## src/rtl/bellman_relax_engine.sv

```systemverilog
// bellman_relax_engine
//   Bellman-Ford relaxation engine over a NODES x NODES adjacency matrix of
//   signed log-rate weights. Distances and predecessors live in an external
//   dual-port vertex memory with a one-cycle registered read. A run stops early
//   when a pass makes no relaxation. If all NODES-1 passes still relax, a
//   read-only check pass looks for a further relaxing edge, which indicates a
//   negative cycle (an arbitrage opportunity).
//
// Ports
//   clk, bellman_reset_n          clock, synchronous active-low reset
//   start, src                    start pulse (ignored while busy), source vertex
//   adjmat_q                      {edge present, signed weight}, registered read
//   adjmat_row/col_addr           edge (i,j) address
//   vertmat_q_a/b                 {pred, dist} read data, one cycle after address
//   vertmat_addr_a/b              port A = vertex i (source), port B = vertex j
//   vertmat_data_a/b, we_a/b      write data/enables (A in INIT, B in RELAX)
//   busy, done                    run in progress / run finished (held)
//   neg_cycle, cycle_vertex       negative cycle found, and the vertex j of the
//                                 first edge that relaxed in the check pass
//   pass_count                    relaxation passes executed (check excluded)
module bellman_relax_engine #(
  parameter int NODES    = 16,
  parameter int WEIGHT_W = 32,
  parameter int PRED_W   = $clog2(NODES)
) (
  input  logic                       clk,
  input  logic                       bellman_reset_n,
  input  logic                       start,
  input  logic [PRED_W-1:0]          src,
  input  logic [WEIGHT_W:0]          adjmat_q,
  input  logic [PRED_W+WEIGHT_W-1:0] vertmat_q_a,
  input  logic [PRED_W+WEIGHT_W-1:0] vertmat_q_b,
  output logic [PRED_W-1:0]          adjmat_row_addr,
  output logic [PRED_W-1:0]          adjmat_col_addr,
  output logic [PRED_W-1:0]          vertmat_addr_a,
  output logic [PRED_W-1:0]          vertmat_addr_b,
  output logic [PRED_W+WEIGHT_W-1:0] vertmat_data_a,
  output logic [PRED_W+WEIGHT_W-1:0] vertmat_data_b,
  output logic                       vertmat_we_a,
  output logic                       vertmat_we_b,
  output logic                       busy,
  output logic                       done,
  output logic                       neg_cycle,
  output logic [PRED_W-1:0]          cycle_vertex,
  output logic [PRED_W:0]            pass_count
);

  localparam logic signed [WEIGHT_W-1:0] INF = {1'b0, {(WEIGHT_W-1){1'b1}}};
  // Saturation bounds for the (WEIGHT_W+1)-bit sum: [-2^(W-1), INF-1].
  // The upper bound stays below INF so a reached vertex never looks unreached.
  localparam logic signed [WEIGHT_W:0] SUM_MAX = {2'b00, {(WEIGHT_W-2){1'b1}}, 1'b0};
  localparam logic signed [WEIGHT_W:0] SUM_MIN = {2'b11, {(WEIGHT_W-1){1'b0}}};
  localparam logic [PRED_W-1:0] LAST    = PRED_W'(NODES-1);
  localparam logic [PRED_W-1:0] IDX_ONE = PRED_W'(1);
  localparam logic [PRED_W:0]   PC_ONE  = (PRED_W+1)'(1);
  localparam logic [PRED_W:0]   PC_LAST = (PRED_W+1)'(NODES-1);

  typedef enum logic [2:0] {
    S_IDLE, S_INIT, S_READ, S_RELAX, S_PASS_END, S_CHECK_READ, S_CHECK, S_DONE
  } state_t;

  state_t state, state_nxt;

  logic [PRED_W-1:0] src_r, k, i, j;
  logic              changed;

  logic signed [WEIGHT_W-1:0] svw, dvw, ew, sum, init_dist;
  logic                       relax_hit, last_edge;
  logic                       unused_pred;

  function automatic logic signed [WEIGHT_W-1:0] sat_add(
    input logic signed [WEIGHT_W-1:0] a,
    input logic signed [WEIGHT_W-1:0] b
  );
    logic signed [WEIGHT_W:0] s;
    s = $signed({a[WEIGHT_W-1], a}) + $signed({b[WEIGHT_W-1], b});
    if (s > SUM_MAX)      s = SUM_MAX;
    else if (s < SUM_MIN) s = SUM_MIN;
    return s[WEIGHT_W-1:0];
  endfunction

  // Predecessor fields are written here but never read back.
  assign unused_pred = ^{vertmat_q_a[PRED_W+WEIGHT_W-1:WEIGHT_W],
                         vertmat_q_b[PRED_W+WEIGHT_W-1:WEIGHT_W]};

  assign svw       = vertmat_q_a[WEIGHT_W-1:0];
  assign dvw       = vertmat_q_b[WEIGHT_W-1:0];
  assign ew        = adjmat_q[WEIGHT_W-1:0];
  assign sum       = sat_add(svw, ew);
  assign relax_hit = adjmat_q[WEIGHT_W] && (svw != INF) && (i != j) && (sum < dvw);
  assign last_edge = (i == LAST) && (j == LAST);
  assign init_dist = (k == src_r) ? '0 : INF;

  always_ff @(posedge clk) begin
    if (!bellman_reset_n) state <= S_IDLE;
    else                  state <= state_nxt;
  end

  always_comb begin
    state_nxt       = state;
    vertmat_we_a    = 1'b0;
    vertmat_we_b    = 1'b0;
    vertmat_addr_a  = '0;
    vertmat_addr_b  = '0;
    adjmat_row_addr = '0;
    adjmat_col_addr = '0;
    vertmat_data_a  = '0;
    vertmat_data_b  = '0;
    case (state)
      S_IDLE, S_DONE: begin
        if (start) state_nxt = S_INIT;
      end
      S_INIT: begin
        vertmat_we_a   = 1'b1;
        vertmat_addr_a = k;
        vertmat_data_a = {k, init_dist};
        if (k == LAST) state_nxt = S_READ;
      end
      S_READ, S_CHECK_READ: begin
        adjmat_row_addr = i;
        adjmat_col_addr = j;
        vertmat_addr_a  = i;
        vertmat_addr_b  = j;
        state_nxt       = (state == S_READ) ? S_RELAX : S_CHECK;
      end
      S_RELAX: begin
        adjmat_row_addr = i;
        adjmat_col_addr = j;
        vertmat_addr_a  = i;
        vertmat_addr_b  = j;
        if (relax_hit) begin
          vertmat_we_b   = 1'b1;
          vertmat_data_b = {i, sum};
        end
        state_nxt = last_edge ? S_PASS_END : S_READ;
      end
      S_PASS_END: begin
        if (!changed)                          state_nxt = S_DONE;
        else if (pass_count + PC_ONE == PC_LAST) state_nxt = S_CHECK_READ;
        else                                   state_nxt = S_READ;
      end
      S_CHECK: begin
        adjmat_row_addr = i;
        adjmat_col_addr = j;
        vertmat_addr_a  = i;
        vertmat_addr_b  = j;
        if (relax_hit || last_edge) state_nxt = S_DONE;
        else                        state_nxt = S_CHECK_READ;
      end
      default: state_nxt = S_IDLE;
    endcase
    // Reset must silence the write ports within the cycle it is asserted.
    if (!bellman_reset_n) begin
      vertmat_we_a = 1'b0;
      vertmat_we_b = 1'b0;
    end
  end

  always_ff @(posedge clk) begin
    if (!bellman_reset_n) begin
      busy         <= 1'b0;
      done         <= 1'b0;
      neg_cycle    <= 1'b0;
      cycle_vertex <= '0;
      pass_count   <= '0;
      src_r        <= '0;
      k            <= '0;
      i            <= '0;
      j            <= '0;
      changed      <= 1'b0;
    end else begin
      case (state)
        S_IDLE, S_DONE: begin
          if (start) begin
            src_r      <= src;
            k          <= '0;
            i          <= '0;
            j          <= '0;
            pass_count <= '0;
            changed    <= 1'b0;
            busy       <= 1'b1;
            done       <= 1'b0;
            neg_cycle  <= 1'b0;
          end
        end
        S_INIT: k <= k + IDX_ONE;
        S_RELAX, S_CHECK: begin
          if (state == S_RELAX && relax_hit) changed <= 1'b1;
          if (state == S_CHECK && (relax_hit || last_edge)) begin
            neg_cycle <= relax_hit;
            if (relax_hit) cycle_vertex <= j;
            busy      <= 1'b0;
            done      <= 1'b1;
          end
          // Row-major scan; explicit wrap keeps non-power-of-two NODES correct.
          if (j == LAST) begin
            j <= '0;
            i <= (i == LAST) ? '0 : i + IDX_ONE;
          end else begin
            j <= j + IDX_ONE;
          end
        end
        S_PASS_END: begin
          pass_count <= pass_count + PC_ONE;
          if (!changed) begin
            neg_cycle <= 1'b0;
            busy      <= 1'b0;
            done      <= 1'b1;
          end else begin
            changed <= 1'b0;
            i       <= '0;
            j       <= '0;
          end
        end
        default: ;
      endcase
    end
  end

endmodule

```

## config.mk

```make
export PLATFORM = asap7
export DESIGN_NAME = bellman_relax_engine
export DESIGN_NICKNAME = d
export VERILOG_FILES = /design/src/rtl/bellman_relax_engine.sv
export SDC_FILE = /design/constraint.sdc
export NUM_CORES = 1
export LEC_CHECK = 0
export BUFFER_PORTS_ARGS = -buffer_cell BUFx2_ASAP7_75t_R
export CORE_UTILIZATION = 56
export CORNER = BC
export CTS_CLUSTER_SIZE = 28
export DETAILED_ROUTE_END_ITERATION = 8
export PLACE_DENSITY = 0.95
export RECOVER_POWER = 100
export SLEW_MARGIN = 5
export SYNTH_ARGS = -nofsm -noshare
export SYNTH_HDL_FRONTEND = slang
export SYNTH_SLANG_ARGS = --single-unit
```

## constraint.sdc

```tcl
# times in ps, capacitances in fF
create_clock -name clk -period 703 [get_ports clk]
set_clock_uncertainty 10 [all_clocks]
set_input_delay 0 -clock clk [delete_from_list [all_inputs] [get_ports clk]]
set_output_delay 0 -clock clk [all_outputs]
set_load 0.5 [all_outputs]
```

# Yosys cells after proc, flatten, opt, wreduce, memory -nomap -nowiden
# Cells that the tools add are included.
# word_totals
out_inout_bits	102
wordCells	108
register_bits	32
inputBits	112
# classes
n_lt_le_gt_ge	3
addsub	5
reduce_logical	24
n_eq_ne	21
muxes	44
# op_table
op	n
$mux 36	3
$mux 32	2
$add 32x32->33	1
$gt 33x32->1 const B	1
$lt 33x32->1 const B	1
$lt 32x32->1	1
$ne 32x32->1 const B	1
$mux 31	1
$mux 4	7
$pmux 4 s3	2
$mux 3	6
$pmux 3 s6	1
$pmux 4 s2	2
$ne 2x2->1 const B	7
$mux 1	13
$add 4x1->4 const B	3
$eq 3x3->1 const B	4
$eq 4x4->1 const B	3
$pmux 1 s3	4
$pmux 5 s2	1
$reduce_and 3->1	3
$reduce_and 2->1	4
$reduce_and 4->1	2
$eq 3x2->1 const B	2
other kinds (14)	22

# Logic depth before layout (Yosys ltp)
# Gate-level depths: netlist of the first run.
# depth
word_depth	10
mapped_depth	25

# Worst setup path before layout of the first run
# No wires, ideal clock.
# synth_path
path_kind	input-to-reg
start	input vertmat_q_a[19]
end	register busy
path_slack_ps	160.5
path_buffers	4
setup_time_ps	13.7
arrival_time_ps	518.8
required_ps	679.3
cell_stages	24
cell_sequence	BUFx2 -> XOR2x2 -> AND3x1 -> OA211x2 -> AO221x1 -> AO21x1 -> INVx1 -> FAx1 -> BUFx2 -> AND5x1 -> AND4x1 -> NAND3x1 -> OR5x1 -> OR5x1 -> BUFx6f -> OA211x2 -> OR4x1 -> OR5x1 -> AO21x1 -> AOI21x1 -> NOR3x1 -> BUFx3 -> OR3x1 -> AOI21x1
# synth_via
elab_chain_cells	10
word_cells_on_any_way	14
# synth_rtl
element	line_no	text
from (decl)	31	input logic [PRED_W+WEIGHT_W-1:0] vertmat_q_a,
$add 32x32->33	76	s = $signed({a[WEIGHT_W-1], a}) + $signed({b[WEIGHT_W-1], b});
$lt 33x32->1	78	else if (s < SUM_MIN) s = SUM_MIN;
$mux 32	78	
$mux 32	77	if (s > SUM_MAX) s = SUM_MAX;
$lt 32x32->1	90	assign relax_hit = adjmat_q[WEIGHT_W] && (svw != INF) && (i != j) && (sum < dvw);
$logic_and 1x1->1 *	90	
$logic_or 1x1->1 *	189	if (state == S_CHECK && (relax_hit || last_edge)) begin
$logic_and 1x1->1 *	189	
$ne 2x2->1 (no line) *	n/a	
$reduce_and 4->1 (no line) *	n/a	
to (signal assigned)	181	busy <= 1'b1;
to (signal assigned)	192	busy <= 1'b0;
to (signal assigned)	207	busy <= 1'b0;
to (decl)	41	output logic busy,
# Every way passes the cells marked *; elsewhere a longest branch is shown, timed or not.
# A chain may end at the register's enable or synchronous reset.

# Worst setup path after layout of the first run
# layout_path
start	input vertmat_q_a[8]
end	output vertmat_data_b[11]
# layout_via
elab_chain_cells	8
word_cells_on_any_way	12
# layout_rtl
element	line_no	text
$add 32x32->33	76	
$lt 33x32->1	78	
$mux 32	78	
$mux 32	77	
$lt 32x32->1	90	
$logic_and 1x1->1	90	
$mux 36 *	131	if (relax_hit) begin
$mux 36 *	109	case (state)
to (decl)	38	output logic [PRED_W+WEIGHT_W-1:0] vertmat_data_b,
# Marks and branches as above.

==> results.md, run 1 <==
* I/O pin count at 214
* Layout Nets at 1,224
* Hold path startpoint: src[3]
* Hold Path End: src_r[3]$_SDFFE_PN0P_
* Fin cells at around 1.2k
* Worst path max stage delay at roughly 59 ps
* Crit path from: vertmat_q_a[8]
* Clk root buf: BUFx4
* Final HPWL DP at around 2.2 mm
* Critical Path Source Type: input port
* Slew margin rel. at a little under 60%
* Area leader, netlist: DFFHQNx1
* Vias at between 9k and 10k
* Initial core utilization at 57.4%
* Final hold vios at 0
* Storage element area at 9.33 sq um
* Final Power at 0.677 mW
* Max Transition Viols Final at 0
* Combinational fraction of design power at 73.1%
* Req. time, crit path at 693 ps
* Drt pass-1 iters at 4
* Crit end category: output port
* Share of cells above drive strength 1 at 51.1%
* Total global-route track usage at approximately 13%
* Part of the power in registers at between 10% and 20%
* Clock buffer depth at 2
* Hold-fix buffers, CTS at 17
* WL/cell at ~2.2 microns
* Die area at roughly 240 sq um
* Synth top area share at a little under a tenth
* Power share of the clock group at 10.9%
* Clock transition at path regs at 17 ps
* Synth-to-Final Area Change at 14.5%
* Placed cell count at approximately 1.2k
* Ant diodes at 0
* R2r setup slk at 404 ps
* Largest cells by area after synthesis: DFFHQNx1 (9.1%), XOR2x2 (8.3%), AND2x2 (7.6%), AO21x1 (7.5%), AND3x1 (5.8%)
* Syn Area/Cell at about 0.11 sq um
* Final WL at 2.68 mm
* Worst Path Max Fanout at 16
* Leakage at between 80 and 90 nW
* Die width at ~16 microns
* Top_reg_cell synth: DFFHQNx1
* CTS tree: built
* First-pass GRT wire length at a little over 4 mm
* Largest net degree at the start of global routing at 41
* Period utilization at between 90% and 100%
* Final ANT Viol Nets at 0
* Vias in the first global route at 8,686
* Via density at ~8
* R2R Path End: j[3]$_SDFFE_PN0P_
* Measured slew at the worst slew-check pin at 132 ps
* # port buffers at just over 200
* Post-synthesis cell area at between 100 and 150 sq um
* Worst hold path stage count at 5
* Post-CTS Repair Setup Buffers at 0
* Final setup margin at 53.2 ps
* Fin crit period at around 650 ps
* Post-synth net total at roughly 1.1k
* Post-synth ARST share at 0%
* Peak VDD IR at a little under 0.003 V
* Pre-CTS setup slack at around 76 ps
* Register area share after synthesis at under 10%
* Max_cap viols at 0
* CTS resizes at 0
* Htree depth at 2
* R2r startpoint: state[1]$_SDFFE_PN0P_
* Sw Pwr at between 0.2 and 0.3 mW
* Switching share of power at 43.4%
* Cell Int Power at ~0.38 mW
* Yosys Warn Count at 1
* Final setup viols at 0
* Top delay family on crit path: simple AND/OR/NAND/NOR gates
* Inserted Clock Buffers at 5
* Reg2Reg Depth at 9
* Power density over cell area at 5770 mW/mm^2
* CP arrival at around 640 ps
* Setup TNS at 0 ps
* Hold/Removal Path Class: in -> reg
* Die Span Y at 15.5 microns
* Routability cong. at just under 0.6
* # fillers at approximately 850
* WS Path Type: in -> out
* Row cnt at about 50
* Drc violations at 0
* Multi-input gate area at 84.1 sq um
* Critical-path top delay cell: NAND2x1
* Cells after Synth at roughly 950
* Clk sinks at 32
* #FFs+latches synth at 32
* Status: finished, final reports clean
* Later-pin clock latency in the skew report at 42 ps
* Core area at ~180 sq um
* Max frequency at 1.54 GHz
* RSZ-0062 raised after global routing: no
* Count of buffer and inverter cells on the critical path at 4
* 1st-iter DRT viols at a little under 300
* Worst-path cell chain: BUFx2, XOR2x2, AND4x1, AND4x1, OR4x1, AO221x1, AO21x1, INVx1, FAx1, BUFx2, AND5x1, AND4x1, NAND3x1, OR5x1, OR5x1, NAND2x1, OA211x2, OA211x2, OA21x2, OA211x2, NOR3x1, AND2x2, OA21x2, BUFx2
* Yosys cell types at 48
* Total grt overflow at 0
worst max-delay path by stage:
stage,end,slack (ps),cells after the start
after floorplan,busy$_SDFFE_PN0P_,160,24
after global placement,neg_cycle$_SDFFE_PN0P_,83,23
after detailed placement,neg_cycle$_SDFFE_PN0P_,76,23
after CTS,vertmat_data_b[11],76,24
after global routing,vertmat_data_b[11],36,24
final,vertmat_data_b[11],53,24
tightest hold or removal path, delay by kind of cell:
family	cells	cell delay (ps)
buf+inv	4	48
compound gates	1	21
area by class of cell:
class	instances	share of cell area (%)
clock buffers	7	1.01
clock inverters	1	0.0621
inverters	78	2.91
multi-input cells	768	71.7
flip-flops and latches	32	7.95
well taps	98	2.44
tie cells	1	0.0373
repair buffers	224	13.9
synthesized netlist by cell type (13+ instances only):
library cell,instances
AND2x2,89
AND3x1,68
AND4x1,27
AO21x1,88
AO221x1,17
AOI21x1,13
BUFx2,66
DFFHQNx1,32
INVx1,78
MAJx2,22
NAND2x1,58
NOR2x1,33
OA211x2,40
OA21x2,45
OAI21x1,17
OR2x2,28
OR3x1,47
OR4x1,14
XNOR2x2,31
XOR2x2,53
layer usage:
| layer | wire length, microns | vias up | GRT usage, % |
|---|---|---|---|
| M4 | 357 | 105 | 3.23 |
| M6 | 0 | 0 | 0 |
| M7 | 0 | - | 0 |
| M2 | 901 | 5020 | 28.5 |
| M3 | 1290 | 833 | 26.3 |
| M5 | 127 | 0 | 3.81 |
| M1 | - | 3686 | - |
placed cells by master (no fill, tap or decap), types with 2 or more instances in the layout:
master    instances
XNOR2x2          31
OA33x2            2
BUFx4             5
OR2x2            28
AND3x1           68
OA21x2           45
AOI21x1          13
AO211x2           3
XOR2x2           53
FAx1              2
AO222x2           2
DFFHQNx1         32
OR5x1             5
AND5x1            8
AO22x1            7
OAI22x1           3
OA22x2            3
OA31x2            3
NAND2x1          58
AO221x1          17
AO21x1           88
NAND3x1           4
AOI221x1          2
AO32x1            7
AO31x2            8
AND2x2           90
AOI22x1           4
OAI21x1          17
XOR2x1            2
NOR3x1            4
MAJx2            22
INVx1            78
OA211x2          40
BUFx2           223
AND4x1           27
NOR2x1           33
OR3x1            47
OR4x1            14
flip-flops by register name, indices dropped and copies added, names as in the netlist:
register and count:
j 4, changed 1, neg_cycle 1, k 4
src_r 4, state 3, busy 1, cycle_vertex 4
i 4, pass_count 5, done 1
stage by stage:
stage / util, % / instance area, sq um / hold WS, ps
2_1_floorplan: - / 102 / 1.08
3_3_place_gp: 64.4 / 115 / 12.6
3_5_place_dp: 64.4 / 115 / 12.7
4_1_cts: 65.8 / 117 / 2.74
5_1_grt: 65.7 / 117 / 3.25
6_report: 65.7 / 117 / 3.84
power groups by stage:
stage	clock [mW]	sequential, mW	combinational (mW)
CTS	0.0722	0.107	0.488
global placement	0	0.109	0.475
finish	0.0738	0.108	0.495
detailed placement	0	0.109	0.482
global route	0.0757	0.108	0.512
floorplan	0	0.0969	0.434
logic make-up (layout without fill, tap and decap cells):
kind of cell | after synthesis | in the layout | synth area share [%]
simple gates | 390 | 390 | 35.2
buf+inv | 150 | 310 | 8.71
fa+ha+maj | 24 | 24 | 3.22
flops | 32 | 32 | 9.11
compound gates | 267 | 267 | 30.1
xor+xnor | 87 | 87 | 13.7
other cells | 1 | 1 | 0.0427
No activity file was read; power rests on OpenSTA's default activity.
==> run 2, diff against run 1 <==
ABC_AREA = 1   (was not set)
CORE_UTILIZATION = 57   (was 56)
==> results.md, run 2 <==
* Status: finished, final reports clean
* Power density over cell area at 5520 mW/mm^2 (-4.2%)
* RSZ-0062 raised after global routing: no
* Htree depth at 2 (unchanged)
* Die width at 16.1 microns (+3.9%)
* Inserted Clock Buffers at 5 (unchanged)
* Post-synthesis xor/xnor area fraction at 15.5% (+1.9 points)
* Hold path startpoint: bellman_reset_n
* Compound-Gate Fraction of Synth Area at 26.8% (-3.3 points)
* Via density at 6.82 (-14%)
* Top_reg_cell synth: DFFHQNx1
* Vias in the first global route at 8,910 (+2.6%)
* Pre-CTS setup slack at 71.7 ps (-4.09 ps)
* Fin crit period at 650 ps (-0.0661 ps)
* Post-Place Cell Area at 127 sq um (+11%)
* Initial core utilization at 57.6% (+0.22 points)
* Most frequent cells in the layout: BUFx2 (221), INVx1 (167), NAND2x1 (164)
* Max FFs per register at 5 (unchanged)
* Final setup margin at 53.3 ps (+0.0661 ps)
* Largest net degree at the start of global routing at 32 (-22%)
* Reg2Reg Depth at 7 (-2)
* Placed cell count at 1,350 (+14%)
* Clock transition at path regs at 16 ps (about the same)
* Cell area after layout at 130 sq um (+10%)
* Area leader, netlist: AOI21x1
* Final HPWL DP at 2.27 mm (+5.1%)
* Peak VDD IR at 0.00192 V (-33%)
* WS Path Type: in -> out
* CTS tree: built
* Clk root buf: BUFx4
* Die area at 260 sq um (+8.1%)
* Storage element area at 9.33 sq um (unchanged)
* 1st-iter DRT viols at 98 (-66%)
* Final WL at 2.52 mm (-5.8%)
* Multi-input gate area at 92.0 sq um (+9.4%)
* Adder-Cell Fraction of Synth Area at 0.473% (-2.7 points)
* Yosys cell types at 43 (-10%)
* R2r setup slk at 455 ps (+51 ps)
* Vias at 9,368 (-2.9%)
* Leakage at 85.7 nW (+3.6%)
* Largest family of logic cells by synthesized area: simple AND/OR/NAND/NOR gates
* CP arrival at 640 ps (about the same)
* R2r startpoint: j[2]$_SDFFE_PN0P_
* Post-synthesis cell area at 114 sq um (+11%)
* #FFs+latches synth at 32 (unchanged)
* Total grt overflow at 0 (unchanged)
* Synth top area share at 13.7% (+4.6 points)
* Period utilization at 92.4% (about the same)
* Final setup viols at 0 (unchanged)
* Share of cells above drive strength 1 at 37.7% (-13 points)
* Simple-gate area share of the yosys netlist at 38.1% (+2.9 points)
* Measured slew at the worst slew-check pin at 125 ps (-6.61 ps)
* Crit path from: vertmat_q_a[19]
* Post-synth ARST share at 0% (unchanged)
* Later-pin clock latency in the skew report at 42 ps (about the same)
* Max_cap viols at 0 (unchanged)
* Worst Path Max Fanout at 21 (+5)
* Final ANT Viol Nets at 0 (unchanged)
* # fillers at 937 (+11%)
* Ant diodes at 0 (unchanged)
* Setup TNS at 0 ps (unchanged)
* Most frequent cell after synthesis: INVx1
* Die Span Y at 16.1 microns (+3.9%)
* R2R Path End: changed$_SDFFE_PN0P_
* Syn Area/Cell at 0.104 sq um (-3.2%)
* Fin cells at 1,373 (+14%)
* Crit path to: vertmat_data_b[0]
* Clk sinks at 32 (unchanged)
* Critical Path Source Type: input port
* Drt pass-1 iters at 4 (unchanged)
* Max Transition Viols Final at 0 (unchanged)
* Cells after Synth at 1,093 (+15%)
* Slew margin rel. at 60.8% (+2.1 points)
* Commonest non-fill, non-tap cell in the layout: BUFx2
* Hold/Removal Path Class: in -> reg
* Req. time, crit path at 693 ps (about the same)
* Core area at 198 sq um (+11%)
* Drc violations at 0 (unchanged)
* First-pass GRT wire length at 4.08 mm (-1.6%)
* Yosys Warn Count at 1 (unchanged)
* Layout Nets at 1,382 (+13%)
* Max frequency at 1.54 GHz (about the same)
* Most frequent cells after synthesis: INVx1 (166), NAND2x1 (164), AOI21x1 (134)
* Post-synth net total at 1,207 (+13%)
* WL/cell at 1.84 microns (-17%)
* Synth-to-Final Area Change at 13.7%
* Register area share after synthesis at 8.19% (-0.92 points)
* Largest cells by area after synthesis: AOI21x1 (14%), NAND2x1 (13%), XOR2x2 (10%), NOR2x1 (10%), DFFHQNx1 (8.2%)
* Worst-case hold slack at 3.42 ps (-0.420 ps)
* Total global-route track usage at 11.7% (-1.1 points)
* I/O pin count at 214 (unchanged)
* # port buffers at 204 (unchanged)
* Final hold vios at 0 (unchanged)
* Crit end category: output port
* Row cnt at 52 (+6.1%)
* Clock buffer depth at 2 (unchanged)
* Biggest register: pass_count
* Routability cong. at 0.602 (+2.4%)
## run 2: cell count changes in the layout (fill, tap and decap cells not counted), sizes merged, moves of 47 or more
cell   previous run  this run
INV              79       172
AND3             68        21
OR3              48         1
NAND2            58       173
AO21             89        35
OAI21            17        64
NOR2             33       147
AOI21            13       134
## run 2: area by class of cell
cell class | instances | area share, %
Inverter | 171 | 5.85
Multi-Input combinational cell | 834 | 71.0
Clock buffer | 7 | 0.911
Clock inverter | 1 | 0.0563
Sequential cell | 32 | 7.20
Tie cell | 1 | 0.0338
Tap cell | 104 | 2.34
Timing Repair Buffer | 223 | 12.6
## run 2: how the worst min path moves through the flow
stage,to,slack (ps),depth (start not counted)
2_1_floorplan,src_r[0]$_SDFFE_PN0P_,1,1
3_3_place_gp,src_r[1]$_SDFFE_PN0P_,12,2
3_5_place_dp,src_r[0]$_SDFFE_PN0P_,13,2
4_1_cts,i[3]$_SDFFE_PN0P_,0.8,3
5_1_grt,state[2]$_SDFFE_PN0P_,3,5
6_report,i[3]$_SDFFE_PN0P_,3,3
## run 2: what timing repair did
| action | in CTS | in global routing |
|---|---|---|
| gates resized for setup | 0 | 0 |
| hold endpoints to repair | 25 | 0 |
| hold buffers | 15 | 0 |
| setup buffers | 0 | 0 |
## run 2: metrics by stage
| stage | total power [mW] | utilization [%] |
|---|---|---|
| after floorplan | 0.578 | - |
| after global placement | 0.632 | 64.4 |
| after detailed placement | 0.640 | 64.4 |
| after CTS | 0.714 | 65.6 |
| after global routing | 0.741 | 65.5 |
| final | 0.716 | 65.5 |
## run 2: kinds of logic (layout without fill, tap and decap cells)
group	Yosys count	count (layout)
buffers and inverters	226	402
xor gates and xnor gates	110	110
AOI/OAI and AO/OA	272	272
adders and majority gates	3	3
DFF	32	32
and+or+nand+nor	449	449
other	1	1
## run 2: power by group
group          switching (mW)  internal (mW)
Clock                  0.0262         0.0462
Sequential             0.0122         0.0865
Combinational           0.308          0.237
Total                   0.346          0.370
## run 2: per-layer routing
metal / vias to the layer above / wire length, microns / GRT usage (%)
M7: - / 0 / 0
M6: 0 / 0 / 0
M5: 0 / 73 / 2.15
M4: 84 / 314 / 2.99
M3: 602 / 1260 / 24.9
M2: 4924 / 879 / 26.1
M1: 3758 / - / -
## run 2: worst max-delay path, cell delays in order
cell     delay (ps)
BUFx2            16
XOR2x2           32
NAND2x1          14
INVx1            11
NAND2x1          13
OA21x2           23
AND2x2           16
NAND2x1          12
NAND2x1          14
FAx1             85
NOR2x1           16
BUFx2            29
INVx1            54
AND2x2           32
AOI21x1          21
XOR2x2           29
NAND2x1          12
NOR2x1           11
NAND2x1          13
INVx1            10
AOI21x1          14
OAI21x1          12
AOI21x1          15
INVx1            13
NOR2x2           37
BUFx2            37
AND3x1           22
BUFx2            13
==> run 3, diff against run 2 <==
CORE_UTILIZATION = 30   (was 57)
PLACE_DENSITY = 0.61   (was 0.95)
==> results.md, run 3 (synthesized netlist as in run 2, its figures left out) <==
* Final hold vios at 0 (unchanged)
* Routability cong. at 0.569 (-5.4%)
* Slew margin rel. at 61.6% (+0.81 points)
* Drt pass-1 iters at 3 (-1)
* Drc violations at 0 (unchanged)
* Worst Path Max Fanout at 15 (-29%)
* Most frequent cells in the layout: BUFx2 (219), INVx1 (166), NAND2x1 (165)
* Biggest register: pass_count
* Crit end category: output port
* Peak VDD IR at 0.00212 V (+10%)
* RSZ-0062 raised after global routing: no
* Cell Int Power at 0.363 mW (-1.7%)
* Max_cap viols at 0 (unchanged)
* Critical Path Source Type: input port
* Inserted Clock Buffers at 5 (unchanged)
* Initial core utilization at 30.6% (-27 points)
* First-pass GRT wire length at 4.26 mm (+4.4%)
* Vias at 8,935 (-4.6%)
* Synth-to-Final Area Change at 14.2%
* Total grt overflow at 0 (unchanged)
* Via density at 6.33 (-7.3%)
* Part of the power in registers at 13.9% (about the same)
* Measured slew at the worst slew-check pin at 123 ps (-2.61 ps)
* Row cnt at 71 (+37%)
* Commonest non-fill, non-tap cell in the layout: BUFx2
* WL/cell at 1.93 microns (+5.2%)
* Hold-fix buffers, CTS at 15 (unchanged)
* # port buffers at 204 (unchanged)
* Max frequency at 1.59 GHz (+3.2%)
* Combinational fraction of design power at 77.0% (+0.9 points)
* Htree depth at 2 (unchanged)
* Die width at 21.5 microns (+33%)
* Post-Place Cell Area at 129 sq um (+0.94%)
* CP arrival at 620 ps (-20 ps)
* Clk sinks at 32 (unchanged)
* Share of cells above drive strength 1 at 37.5% (-0.27 points)
* Switching share of power at 48.5% (+0.14 points)
* Clock buffer depth at 2 (unchanged)
* Fin cells at 1,412 (+2.8%)
* Clock transition at path regs at 16 ps (about the same)
* Die area at 462 sq um (+77%)
* Final Power at 0.705 mW (-1.5%)
* I/O pin count at 214 (unchanged)
* Post-CTS Repair Setup Buffers at 0 (unchanged)
* Cell area after layout at 130 sq um (+0.47%)
* CTS resizes at 0 (unchanged)
* R2r setup slk at 461 ps (+5 ps)
* Setup TNS at 0 ps (unchanged)
* Power share of the clock group at 9.1% (-1.0 points)
* Placed cell count at 1,389 (+2.9%)
* Status: finished, final reports clean
* Hold path startpoint: start
* Largest net degree at the start of global routing at 32 (unchanged)
* Max Transition Viols Final at 0 (unchanged)
* CTS tree: built
* Leakage at 85.3 nW (-0.48%)
* Layout Nets at 1,383 (+0.072%)
* Core Util, Final at 34.9% (-31 points)
* Max FFs per register at 5 (unchanged)
* Final WL at 2.73 mm (+8.2%)
* Sw Pwr at 0.342 mW (-1.2%)
* Worst hold path stage count at 5 (+2)
* R2r startpoint: state[0]$_SDFFE_PN0P_
* Clk root buf: BUFx4
* Total global-route track usage at 7.11% (-4.6 points)
* 1st-iter DRT viols at 73 (-26%)
* Final HPWL DP at 2.54 mm (+12%)
* Req. time, crit path at 693 ps (about the same)
* Final setup viols at 0 (unchanged)
* # fillers at 1,884 (+100%)
* Hold/Removal Path Class: in -> reg
* Core area at 373 sq um (+88%)
* Die Span Y at 21.5 microns (+33%)
* WS Path Type: in -> out
* Hold Path End: state[2]$_SDFFE_PN0P_
* Ant diodes at 0 (unchanged)
* Vias in the first global route at 8,684 (-2.5%)
* Period utilization at 89.6% (-2.8 points)
* Fin crit period at 630 ps (-19.9 ps)
* Power density over cell area at 5420 mW/mm^2 (-1.9%)
* Final ANT Viol Nets at 0 (unchanged)
* R2R Path End: i[2]$_SDFFE_PN0P_
* Later-pin clock latency in the skew report at 41 ps (about the same)
* Reg2Reg Depth at 9 (+2)
[run 3: cell count changes in the layout (fill, tap and decap cells not counted), sizes merged]
cell,change
INV,-1
BUF,+2
[run 3: worst max path at each step]
stage                    start                            to  slack (ps)  cells after the start
2_1_floorplan   vertmat_q_a[3]  cycle_vertex[0]$_SDFFE_PN0P_         195                     26
3_3_place_gp   vertmat_q_a[19]            vertmat_data_b[18]          89                     28
3_5_place_dp   vertmat_q_a[19]             vertmat_data_b[2]          87                     27
4_1_cts        vertmat_q_a[19]             vertmat_data_b[2]          86                     27
5_1_grt        vertmat_q_a[19]            vertmat_data_b[21]          35                     27
6_report       vertmat_q_a[19]            vertmat_data_b[21]          73                     27
[run 3: metal layers]
metal	vias to the layer above	global-route usage (%)	routed length (microns)	share of wire (%)
M1	3761	-	-	-
M2	4732	15.9	1090	40
M3	366	15.1	1320	48
M7	-	0	0	0
M5	4	1.35	83	3.0
M6	2	0	0	0
M4	70	1.97	233	8.5
[run 3: power by group through the flow]
stage | logic [mW] | clock network, mW | registers (mW)
global placement | 0.541 | 0 | 0.101
CTS | 0.550 | 0.0645 | 0.0985
floorplan | 0.481 | 0 | 0.0966
finish | 0.543 | 0.0641 | 0.0984
global route | 0.571 | 0.0666 | 0.0992
detailed placement | 0.545 | 0 | 0.101
[run 3: per-stage QoR]
step	hold WS [ps]	worst slack (ps)
floorplan	1.08	195
detailed placement	12.8	86.7
CTS	1.10	86.5
global route	1.98	34.7
finish	1.89	73.2
global placement	12.8	88.8
[run 3: cell type report]
| type | instances | area [sq um] | share of cell area (%) |
|---|---|---|---|
| sequential | 32 | 9.33 | 7.17 |
| timing repair buffer | 224 | 16.4 | 12.6 |
| clock buffer | 8 | 1.09 | 0.840 |
| inverter | 171 | 7.60 | 5.83 |
| tap | 142 | 4.14 | 3.18 |
| tie | 1 | 0.0437 | 0.0336 |
| multi-input combinational | 834 | 91.6 | 70.3 |
[run 3: worst max-delay path, cell delays in order]
cell and delay (ps):
BUFx2 15, XOR2x2 32, NAND2x1 14, INVx1 10, NAND2x1 13, OA21x2 24, AND2x2 16, NAND2x1 11
NAND2x1 14, FAx1 83, INVx1 26, OAI21x1 37, NAND2x1 68, NAND2x1 29, XOR2x2 29, NAND2x1 9
NOR2x1 10, NAND2x1 13, INVx1 9, AOI21x1 10, OAI21x1 9, AOI21x1 17, INVx2 10, NOR2x2 32
BUFx3 32, AND2x2 18, BUFx2 12
